<file path="src/rtl/pipe_stage_reg.sv">
// pipe_stage_reg: flow-controlled pipeline stage register with a one-word skid.
// Holds up to two words (main + skid). in_ready is decoded purely from the
// registered state, so a downstream stall never reaches upstream combinationally.
// All state updates occur on the falling edge of clk; reset is asynchronous.
module pipe_stage_reg #(
  parameter int unsigned      WIDTH       = 32,
  parameter logic [WIDTH-1:0] RESET_VALUE = '0
) (
  input  logic             clk,
  input  logic             reset,
  input  logic             flush,
  input  logic             in_valid,
  output logic             in_ready,
  input  logic [WIDTH-1:0] in_data,
  output logic             out_valid,
  input  logic             out_ready,
  output logic [WIDTH-1:0] out_data,
  output logic [1:0]       count
);

  // State encoding equals the occupancy, so count is the state itself.
  typedef enum logic [1:0] {
    EMPTY = 2'd0,
    ONE   = 2'd1,
    FULL  = 2'd2
  } state_t;

  state_t           state_q, state_nxt;
  logic [WIDTH-1:0] main_q, main_nxt;
  logic [WIDTH-1:0] skid_q, skid_nxt;
  logic             in_xfer;
  logic             out_xfer;

  assign in_ready  = (state_q != FULL);
  assign out_valid = (state_q != EMPTY);
  assign out_data  = main_q;
  assign count     = state_q;

  assign in_xfer  = in_valid & in_ready;
  assign out_xfer = out_valid & out_ready;

  // Next-state and data-register steering; flush clears validity only.
  always_comb begin
    state_nxt = state_q;
    main_nxt  = main_q;
    skid_nxt  = skid_q;
    if (flush) begin
      state_nxt = EMPTY;
    end else begin
      unique case (state_q)
        EMPTY: begin
          if (in_xfer) begin
            state_nxt = ONE;
            main_nxt  = in_data;
          end
        end
        ONE: begin
          unique case ({in_xfer, out_xfer})
            2'b11: main_nxt = in_data;
            2'b10: begin
              state_nxt = FULL;
              skid_nxt  = in_data;
            end
            2'b01: state_nxt = EMPTY;
            default: ;
          endcase
        end
        FULL: begin
          if (out_xfer) begin
            state_nxt = ONE;
            main_nxt  = skid_q;
          end
        end
        default: state_nxt = EMPTY;
      endcase
    end
  end

  // Occupancy state register.
  always_ff @(negedge clk or posedge reset) begin
    if (reset) state_q <= EMPTY;
    else       state_q <= state_nxt;
  end

  // Main and skid data registers.
  always_ff @(negedge clk or posedge reset) begin
    if (reset) begin
      main_q <= RESET_VALUE;
      skid_q <= RESET_VALUE;
    end else begin
      main_q <= main_nxt;
      skid_q <= skid_nxt;
    end
  end

endmodule

</file>
<file path="config.mk">
export PLATFORM = ihp-sg13g2
export DESIGN_NAME = pipe_stage_reg
export DESIGN_NICKNAME = d
export VERILOG_FILES = /design/src/rtl/pipe_stage_reg.sv
export SDC_FILE = /design/constraint.sdc
export NUM_CORES = 1
export LEC_CHECK = 0
export ABC_AREA = 1
export BUFFER_PORTS_ARGS = -buffer_cell sg13g2_buf_4
export CAP_MARGIN = 20
export CORE_UTILIZATION = 45
export CTS_CLUSTER_DIAMETER = 80
export DETAILED_ROUTE_END_ITERATION = 8
export PLACE_DENSITY = 0.83
export SETUP_SLACK_MARGIN = 0.15
export SYNTH_ARGS = -nofsm -noshare
export SYNTH_HDL_FRONTEND = slang
export SYNTH_SLANG_ARGS = --single-unit
</file>
<file path="constraint.sdc">
create_clock -name clk -period 1.5 [get_ports clk]
set_input_delay 0.075 -clock clk [delete_from_list [all_inputs] [get_ports clk]]
set_output_delay 0.075 -clock clk [all_outputs]
set_load 0.005 [all_outputs]
</file>
==> reports/metrics.csv, run 1 <==
metric,value,unit
status,finished with violations,
violated checks,"fanout limit, setup timing",
# placed instances,525,
PD cells,802,mW/mm^2
syn avg cell area,14.4,sq um
detailed-route via count,3593,
chip height,150,um
worst skew pair latency,0.33,ns
cells after synthesis,414,
max-fanout violation count,1,
Metal4 Wirelength,729,um
CTS Buf Count,17,
WP data arrival,1.46,ns
DP Wirelength,10.0,mm
Synth warnings,1,
Synthesized Nets,451,
CP max stage cell,dfrbpq_2,
DR WL/cell,22.7,um
Syn-to-layout area delta,53.8,%
share of layout cells above drive strength 1,26.9,%
post-synthesis sequential area ratio,54.3,%
Peak supply drop,13.5,mV
Max-slew headroom,90.6,%
"Critical Path, Cell by Cell",inv_1 -> nand2_2 -> buf_4,
IO Count,73,
Crit. End Element,output pin,
# diodes,0,
Tap Cells,0,
# nets final,691,
Post-Place Setup Slack,-0.180,ns
WL Metal3,5.90,mm
Layout Skew,0.0157,ns
WL final,15.1,mm
Reg area,0.00329,sq mm
# Max-Cap Violations,0,
post-route setup slack,-0.0333,ns
first-pass GRT wire length,23.5,mm
# setup viols final,4,
core area,0.0130,sq mm
total die area,0.0225,sq mm
CP max stage delay,0.20,ns
antenna-violating nets left,0,
total gr overflow,0,
min-delay worst type,flop to flop,
Slew Limit Fails,0,
Root Driver,buf_4,
htree depth,4,
"Hold Vio Cnt, Final",0,
multi-input logic area,0.00245,sq mm
RSZ-0062 raised after global routing,true,
vias in the first global route,3506,
"FF+latch count, synth",66,
Syn Std Cell Area,0.00595,sq mm
CP required,1.42,ns
Max Root-Sink Buffers,2,
Setup crit start kind,flop,
CTS tree,done,
post-cts hold buffer count,0,
# port buffers,72,
floorplan row count,30,
Post-DP Area,0.00759,sq mm
count of different cell masters after synthesis,17,
WS Path Type,flop to output pin,
CP max FO,4,
Die X,150,um
GP Congestion,0.495,
Leakage,321,nW
initial antenna violation count,0,
largest net degree at the start of global routing,17,
drc violations,0,
Clock transition at path regs,0.03,ns
Filler Cell Count,622,
Worst Tran Pin Value,0.236,ns
DRT iter0 DRCs,305,
"Design Area, Final",0.00916,sq mm
fin cells,666,
first-pass iteration count of the detailed router,5,
WL Metal2,8.47,mm
total track usage,9.36,%
Vias/cell,5.39,
Initial Util,45.8,%
clk sinks,66,
==> metal layers <==
metal   vias to the layer above  share of wire [%]  track usage, %
Metal1                     1859                  -               -
Metal2                     1600                 56            25.9
Metal3                      134                 39            12.9
Metal4                        0                4.8           0.164
Metal5                        -                  0               0
==> synthesized netlist by cell type (all sizes together) <==
cell type / n / area, sq um
dfrbpq: 66 / 3230
nor2: 3 / 29.0
nand3: 65 / 590
nor3: 1 / 16.3
inv: 10 / 56.2
o21ai: 1 / 9.07
nand2: 237 / 1730
nand2b: 1 / 9.07
a21oi: 2 / 18.1
nor2b: 2 / 18.1
nand4: 1 / 10.9
buf: 25 / 238
==> path summary, 6_finish.rpt <==
| kind | startpoint | to | slack, ns | cells after the start |
|---|---|---|---|---|
| min reg2reg | skid_q[24]$_DFFE_NP0P_ | skid_q[24]$_DFFE_NP0P_ | 0.29 | 2 |
| max | count[0]$_DFFE_NP0P_ | in_ready | -0.03 | 3 |
| max in group asynchronous | reset | skid_q[21]$_DFFE_NP0P_ | 0.45 | 3 |
| min in group asynchronous | reset | count[0]$_DFFE_NP0P_ | 0.75 | 2 |
| max reg2reg | count[1]$_DFFE_NP0P_ | out_data[14]$_DFFE_NP0P_ | 0.26 | 8 |
| min | skid_q[24]$_DFFE_NP0P_ | skid_q[24]$_DFFE_NP0P_ | 0.29 | 2 |
==> what timing repair did <==
| action | CTS | global route |
|---|---|---|
| pin swaps | 1 | 1 |
| endpoints found under the setup margin | 44 | 88 |
| resized for setup | 69 | 9 |
| setup buffers | 31 | 14 |
==> worst max-delay path: cells and delay by family, from the launching register on <==
kind                   cells  cell delay [ns]
and+or+nand+nor            1             0.05
DFF                        1             0.20
buffers and inverters      2             0.14
==> area by class of cell <==
class	instances	area share, %
clock buffers	17	4.28
clock inverters	80	4.76
inverters	9	0.793
multi-input cells	313	26.7
flip-flops and latches	66	36.0
repair buffers	181	27.4
==> logic make-up after synthesis <==
group	count (synthesis)	synth area share (%)
and+or+nand+nor	310	40.3
AOI/OAI and AO/OA	3	0.457
buffers and inverters	35	4.94
DFF	66	54.3
==> per-stage QoR <==
| stage | utilization, % | hold WS [ns] | power (mW) | TNS (ns) |
|---|---|---|---|---|
| floorplan | - | 0.265 | 4.32 | 0 |
| global placement | 58.3 | 0.274 | 5.06 | -7.44 |
| detailed placement | 58.3 | 0.279 | 5.13 | -9.25 |
| CTS | 69.2 | 0.287 | 7.24 | -0.102 |
| global route | 70.4 | 0.297 | 7.74 | -0.294 |
| finish | 70.4 | 0.288 | 7.34 | -0.0835 |
==> registers in the layout, indices dropped and copies added (netlist names) <==
signal    count
count         2
skid_q       32
out_data     32
==> report_power, final <==
group	internal, mW	switching (mW)
clock	0.971	0.836
combinational	1.11	0.691
sequential	3.42	0.306
total	5.51	1.83
==> cell usage in the layout (no fill, tap or decap) <==
cell,n
nand3_1,65
inv_1,84
nor2_2,2
nor2b_2,1
inv_8,1
a21oi_1,2
dfrbpq_1,32
nor2_1,1
buf_8,67
buf_2,14
inv_4,1
nand2b_1,1
inv_2,3
o21ai_1,1
nor3_2,1
nand4_1,1
nand2_1,230
buf_1,69
nor2b_1,1
buf_4,48
nand2_2,7
dfrbpq_2,34
Note: power is estimated with default switching activity, not from simulation.
==> run 2, diff against run 1 <==
--- a/config.mk
+++ b/config.mk
@@ -5,13 +5,12 @@
 export SDC_FILE = /design/constraint.sdc
 export NUM_CORES = 1
 export LEC_CHECK = 0
-export ABC_AREA = 1
 export BUFFER_PORTS_ARGS = -buffer_cell sg13g2_buf_4
-export CAP_MARGIN = 20
+export CAP_MARGIN = 25
 export CORE_UTILIZATION = 45
 export CTS_CLUSTER_DIAMETER = 80
 export DETAILED_ROUTE_END_ITERATION = 8
-export PLACE_DENSITY = 0.83
+export PLACE_DENSITY = 0.85
 export SETUP_SLACK_MARGIN = 0.15
 export SYNTH_ARGS = -nofsm -noshare
 export SYNTH_HDL_FRONTEND = slang
==> run 2 against run 1 <==
Net effect:
- the run still ends with fanout limit, setup timing unresolved
- synthesized cell count is 54% lower
- critical endpoint unchanged
- sequential share of layout area is 3.0 points higher
- utilization is 3.3 points higher
- largest power group unchanged
- combinational power is 48% lower
- critical path type unchanged
==> reports/metrics.csv, run 2 <==
metric,value,unit,change
status,finished with violations,,unchanged
synth cell count leaders,"mux2_1, dfrbpq_1, buf_8",,"was nand2_1, dfrbpq_1, nand3_1"
Crit. End Element,output pin,,unchanged
Vias/cell,5.20,,was 5.39
share of layout cells above drive strength 1,36.3,%,was 26.9%
# placed instances,293,,was 525
CTS Buf Count,17,,unchanged
Hold Startpoint,skid_q[18]$_DFFE_NP0P_,,was skid_q[24]$_DFFE_NP0P_
"Hold Vio Cnt, Final",0,,unchanged
vias in the first global route,2435,,was 3506
total die area,0.0207,sq mm,was 0.0225 sq mm
Slew Limit Fails,0,,unchanged
Max-slew headroom,90.8,%,was 90.6%
share of the synthesized area in the top cell type,60.5,%,was 54.3%
Synth warnings,1,,unchanged
# nets final,457,,was 691
post-route setup slack,-0.0443,ns,was -0.0333 ns
DP Wirelength,7.35,mm,was 10.0 mm
Synth Flop Type,dfrbpq_1,,unchanged
Clock transition at path regs,0.03,ns,about the same
IO Count,73,,unchanged
# port buffers,72,,unchanged
Synth area leaders,"dfrbpq_1, mux2_1, buf_8",,"was dfrbpq_1, nand2_1, nand3_1"
# setup viols final,4,,unchanged
post-cts hold buffer count,0,,unchanged
Layout Skew,0.0155,ns,was 0.0157 ns
Die X,144,um,was 150 um
worst skew pair latency,0.34,ns,was 0.33 ns
total track usage,7.73,%,was 9.36%
PD cells,694,mW/mm^2,was 802 mW/mm^2
initial antenna violation count,0,,unchanged
WP data arrival,1.47,ns,was 1.46 ns
htree depth,4,,unchanged
RSZ-0062 raised after global routing,true,,unchanged
Syn-to-layout area delta,58.4,%,was 53.8%
drc violations,0,,unchanged
"FF+latch count, synth",66,,unchanged
Tap Cells,0,,unchanged
DR WL/cell,26.3,um,was 22.7 um
first-pass GRT wire length,17.1,mm,was 23.5 mm
most frequent cells in the layout,"mux2_1, inv_1, buf_8",,"was nand2_1, inv_1, buf_1"
post-synthesis sequential area ratio,60.5,%,was 54.3%
worst r2r src,count[0]$_DFFE_NP0P_,,was count[1]$_DFFE_NP0P_
Max Root-Sink Buffers,2,,unchanged
"most common cell after layout, fill and taps aside",mux2_1,,was nand2_1
count of different cell masters after synthesis,18,,was 17
WL final,11.4,mm,was 15.1 mm
clk sinks,66,,unchanged
core area,0.0115,sq mm,was 0.0130 sq mm
Setup crit start kind,flop,,unchanged
fin util,73.7,%,was 70.4%
CTS tree,done,,unchanged
"area leader, netlist",dfrbpq_1,,unchanged
Synthesized Nets,229,,was 451
Root Driver,buf_4,,unchanged
Syn Std Cell Area,0.00534,sq mm,was 0.00595 sq mm
syn avg cell area,27.8,sq um,was 14.4 sq um
cells after synthesis,192,,was 414
DRT iter0 DRCs,154,,was 305
Peak supply drop,16.6,mV,was 13.5 mV
# Max-Cap Violations,0,,unchanged
fin cells,432,,was 666
min-delay worst type,flop to flop,,unchanged
CP required,1.42,ns,about the same
antenna-violating nets left,0,,unchanged
WS Path Type,flop to output pin,,unchanged
chip height,144,um,was 150 um
first-pass iteration count of the detailed router,4,,was 5
violated checks,"fanout limit, setup timing",,unchanged
CP max FO,4,,unchanged
Post-DP Area,0.00674,sq mm,was 0.00759 sq mm
"Design Area, Final",0.00846,sq mm,was 0.00916 sq mm
GP Congestion,0.522,,was 0.495
max-fanout violation count,1,,unchanged
total gr overflow,0,,unchanged
Initial Util,46.5,%,was 45.8%
floorplan row count,28,,was 30
"count leader, synth",mux2_1,,was nand2_1
detailed-route via count,2245,,was 3593
Worst Tran Pin Value,0.230,ns,was 0.236 ns
Leakage,290,nW,was 321 nW
# diodes,0,,unchanged
Setup crit start,count[0]$_DFFE_NP0P_,,unchanged
largest net degree at the start of global routing,17,,unchanged
==> run 2: cell families after synthesis <==
| logic type | synth area share, % |
|---|---|
| buffers and inverters | 3.70 |
| muxes | 32.7 |
| DFF | 60.5 |
| and+or+nand+nor | 2.21 |
| AOI/OAI and AO/OA | 0.882 |
==> run 2: worst paths after layout <==
kind                                                 end  cells after the start  slack (ns)
worst max-delay path                            in_ready                      2       -0.04
worst min-delay path              skid_q[18]$_DFFE_NP0P_                      1        0.32
worst max register to register   out_data[3]$_DFFE_NP0P_                     10        0.22
worst min register to register    skid_q[18]$_DFFE_NP0P_                      1        0.32
max in group asynchronous       out_data[24]$_DFFE_NP0P_                      3        0.47
min in group asynchronous       out_data[27]$_DFFE_NP0P_                      2        0.74
==> run 2: power breakdown <==
part           switching [mW]  internal [mW]
logic                   0.230          0.718
clock network           0.829          0.971
registers               0.174           2.95
total                    1.23           4.64
==> run 2: cell type report <==
class,instances,area (sq um)
clock inverters,80,435
fillers,436,3020
flip-flops and latches,66,3290
multi-input cells,112,1920
clock buffers,17,392
repair buffers,154,2400
inverters,3,21.8
==> run 2: worst max-delay path, cell delays in order, from the launching register on <==
cell	delay (ns)
dfrbpq_2	0.19
nand2b_1	0.11
buf_4	0.09
==> run 2: repair_timing <==
action	CTS	global route
endpoints found under the setup margin	69	71
setup buffers	32	11
pin swaps	3	3
resized for setup	77	14
==> run 2: routing by layer <==
layer	routed length (um)	GRT usage, %	up-vias	share of wire (%)
Metal1	-	-	1208	-
Metal2	6830	21.1	998	60
Metal3	4370	11.0	39	38
Metal4	173	0.0679	0	1.5
Metal5	0	0	-	0
==> run 2: stage by stage <==
| stage | TNS (ns) | hold WS, ns | setup slack, ns | total power, mW |
|---|---|---|---|---|
| after floorplan | -7.77 | 0.299 | -0.170 | 3.54 |
| after global placement | -8.98 | 0.308 | -0.174 | 3.92 |
| after detailed placement | -11.33 | 0.311 | -0.237 | 3.95 |
| after CTS | -0.119 | 0.318 | -0.0374 | 5.81 |
| after global routing | -0.316 | 0.326 | -0.0905 | 6.19 |
| final | -0.108 | 0.317 | -0.0443 | 5.87 |
==> run 3, diff against run 2 <==
--- a/config.mk
+++ b/config.mk
@@ -6,12 +6,12 @@
 export NUM_CORES = 1
 export LEC_CHECK = 0
 export BUFFER_PORTS_ARGS = -buffer_cell sg13g2_buf_4
-export CAP_MARGIN = 25
+export CAP_MARGIN = 20
 export CORE_UTILIZATION = 45
 export CTS_CLUSTER_DIAMETER = 80
 export DETAILED_ROUTE_END_ITERATION = 8
 export PLACE_DENSITY = 0.85
-export SETUP_SLACK_MARGIN = 0.15
+export SETUP_SLACK_MARGIN = 0.05
 export SYNTH_ARGS = -nofsm -noshare
 export SYNTH_HDL_FRONTEND = slang
 export SYNTH_SLANG_ARGS = --single-unit
==> run 3 against run 2 <==
Net effect:
- critical path depth is the same
- sequential power is essentially flat
- the run still ends with fanout limit, setup timing unresolved
- setup slack gained 0.011 ns
- register-to-register slack lost 0.06 ns
- cell area shrank 3.9%
- routed wire length shrank 5.4%
- combinational power shrank 5.2%
- critical endpoint is now out_valid
- die area is the same
- highest routed layer unchanged
- first-iteration DRC count shrank 31%
==> reports/metrics.csv, run 3 (same netlist as run 2, synthesis figures left out) <==
metric,value,unit,change
status,finished with violations,,unchanged
violated checks,"fanout limit, setup timing",,unchanged
"reg-to-reg slack, setup",0.16,ns,was 0.22 ns
critical path depth,2,,unchanged
Psw,1.18,mW,was 1.23 mW
first-pass iteration count of the detailed router,4,,unchanged
max-fanout violation count,1,,unchanged
# nets final,447,,was 457
clk sinks,66,,unchanged
# Max-Cap Violations,0,,unchanged
total gr overflow,0,,unchanged
chip height,144,um,unchanged
clock network power share,30.3,%,was 30.7%
Tot Pwr,5.78,mW,was 5.87 mW
Filler Cell Count,478,,was 436
Worst Tran Pin Value,0.250,ns,was 0.230 ns
GP Congestion,0.516,,was 0.522
Slew Limit Fails,0,,unchanged
Peak supply drop,5.49,mV,was 16.6 mV
Vias/cell,5.07,,was 5.20
CP max stage delay,0.20,ns,was 0.19 ns
total track usage,7.17,%,was 7.73%
fin util,70.8,%,was 73.7%
DP Wirelength,7.44,mm,was 7.35 mm
initial antenna violation count,0,,unchanged
Crit. End Element,output pin,,unchanged
RSZ-0062 raised after global routing,true,,unchanged
Syn-to-layout area delta,52.1,%,was 58.4%
CTS Buf Count,17,,unchanged
CP required,1.42,ns,about the same
CTS tree,done,,unchanged
first-pass GRT wire length,16.0,mm,was 17.1 mm
Post-Place Setup Slack,-0.187,ns,was -0.237 ns
post-route setup slack,-0.0335,ns,was -0.0443 ns
Clock transition at path regs,0.03,ns,about the same
setup TNS,-0.0857,ns,was -0.108 ns
share of layout cells above drive strength 1,34.8,%,was 36.3%
Layout Skew,0.0133,ns,was 0.0155 ns
antenna-violating nets left,0,,unchanged
worst skew pair latency,0.33,ns,was 0.34 ns
Tap Cells,0,,unchanged
DRT iter0 DRCs,107,,was 154
Setup crit start,count[1]$_DFFE_NP0P_,,was count[0]$_DFFE_NP0P_
drc violations,0,,unchanged
Max Root-Sink Buffers,2,,unchanged
# diodes,0,,unchanged
sequential power share,54.1,%,was 53.2%
PD cells,711,mW/mm^2,was 694 mW/mm^2
# setup viols final,4,,unchanged
"most common cell after layout, fill and taps aside",mux2_1,,unchanged
worst reg2reg path depth,6,,was 10
largest net degree at the start of global routing,17,,unchanged
CP max FO,5,,was 4
# port buffers,72,,unchanged
Max-slew headroom,90.0,%,was 90.8%
switching share of power,20.5,%,was 21.0%
WS Path Type,flop to output pin,,unchanged
min-delay worst type,flop to flop,,unchanged
Die X,144,um,unchanged
"Hold Vio Cnt, Final",0,,unchanged
IO Count,73,,unchanged
Setup crit start kind,flop,,unchanged
total die area,0.0207,sq mm,unchanged
fin cells,422,,was 432
vias in the first global route,2320,,was 2435
WL final,10.8,mm,was 11.4 mm
"Critical Path, Cell by Cell",or2_1 -> buf_4,,was nand2b_1 -> buf_4
WP buf/inv,1,,unchanged
CP max stage cell,dfrbpq_2,,unchanged
floorplan row count,28,,unchanged
P_int,4.59,mW,was 4.64 mW
# placed instances,292,,was 293
detailed-route via count,2139,,was 2245
Root Driver,buf_4,,unchanged
most frequent cells in the layout,"mux2_1, inv_1, buf_1",,"was mux2_1, inv_1, buf_8"
worst r2r src,count[0]$_DFFE_NP0P_,,unchanged
Initial Util,46.5,%,unchanged
core area,0.0115,sq mm,unchanged
DR WL/cell,25.5,um,was 26.3 um
"delay-heaviest family, CP",flip-flops,,unchanged
Leakage,298,nW,was 290 nW
WP data arrival,1.46,ns,was 1.47 ns
htree depth,4,,unchanged
worst reg2reg path endpoint,out_data[16]$_DFFE_NP0P_,,was out_data[3]$_DFFE_NP0P_
Comb power frac,15.6,%,was 16.1%
crit path capture,out_valid,,was in_ready
-- run 3: worst min-delay path by stage --
stage	depth (start not counted)	end	slack (ns)	startpoint
3_3_place_gp	1	skid_q[19]$_DFFE_NP0P_	0.31	skid_q[19]$_DFFE_NP0P_
5_1_grt	1	skid_q[6]$_DFFE_NP0P_	0.33	skid_q[6]$_DFFE_NP0P_
2_1_floorplan	1	skid_q[0]$_DFFE_NP0P_	0.30	skid_q[0]$_DFFE_NP0P_
3_5_place_dp	1	skid_q[29]$_DFFE_NP0P_	0.31	skid_q[29]$_DFFE_NP0P_
4_1_cts	1	skid_q[16]$_DFFE_NP0P_	0.32	skid_q[16]$_DFFE_NP0P_
6_report	1	skid_q[16]$_DFFE_NP0P_	0.31	skid_q[16]$_DFFE_NP0P_
-- run 3: timing repair --
| action | in CTS | in global routing |
|---|---|---|
| setup buffers | 7 | 27 |
| endpoints found under the hold margin | 0 | 0 |
| resized for setup | 16 | 45 |
| cloned | 0 | 0 |
| hold buffers | 0 | 0 |
| endpoints found under the setup margin | 17 | 36 |
-- run 3: worst register-to-register path, delay by kind of cell, from the launching register on --
kind                   cells  stage delay (ns)
AND/OR/NAND/NOR            1             0.09
flip-flops                 1             0.20
buffers and inverters      3             0.59
multiplexers               2             0.34
-- run 3: area by class of cell --
class / count / area [sq um] / share of cell area, %
clock buffer: 17 / 392 / 4.82
clock inverter: 80 / 435 / 5.36
inverter: 3 / 21.8 / 0.268
multi-input combinational: 112 / 1910 / 23.6
sequential: 66 / 3290 / 40.5
timing repair buffer: 144 / 2070 / 25.5
-- run 3: power groups by stage --
stage	Sequential, mW	Clock [mW]	Combinational (mW)
after global routing	3.15	1.97	0.968
after CTS	3.09	1.75	0.709
final	3.12	1.75	0.899
after detailed placement	3.08	0.190	0.691
after floorplan	3.02	0.190	0.327
after global placement	3.07	0.190	0.665
-- run 3: per-layer routing --
layer | routed length [um] | part of all wire (%) | global-route usage (%) | vias up
Metal1 | - | - | - | 1196
Metal2 | 6410 | 60 | 19.1 | 924
Metal3 | 4280 | 40 | 10.6 | 19
Metal4 | 74 | 0.69 | 0 | 0
Metal5 | 0 | 0 | 0 | -
-- run 3: metrics by stage --
stage / instance area, sq um / hold slack, ns
floorplan: 5350 / 0.299
global placement: 6750 / 0.308
detailed placement: 6750 / 0.311
CTS: 7660 / 0.317
global route: 8130 / 0.326
finish: 8130 / 0.315
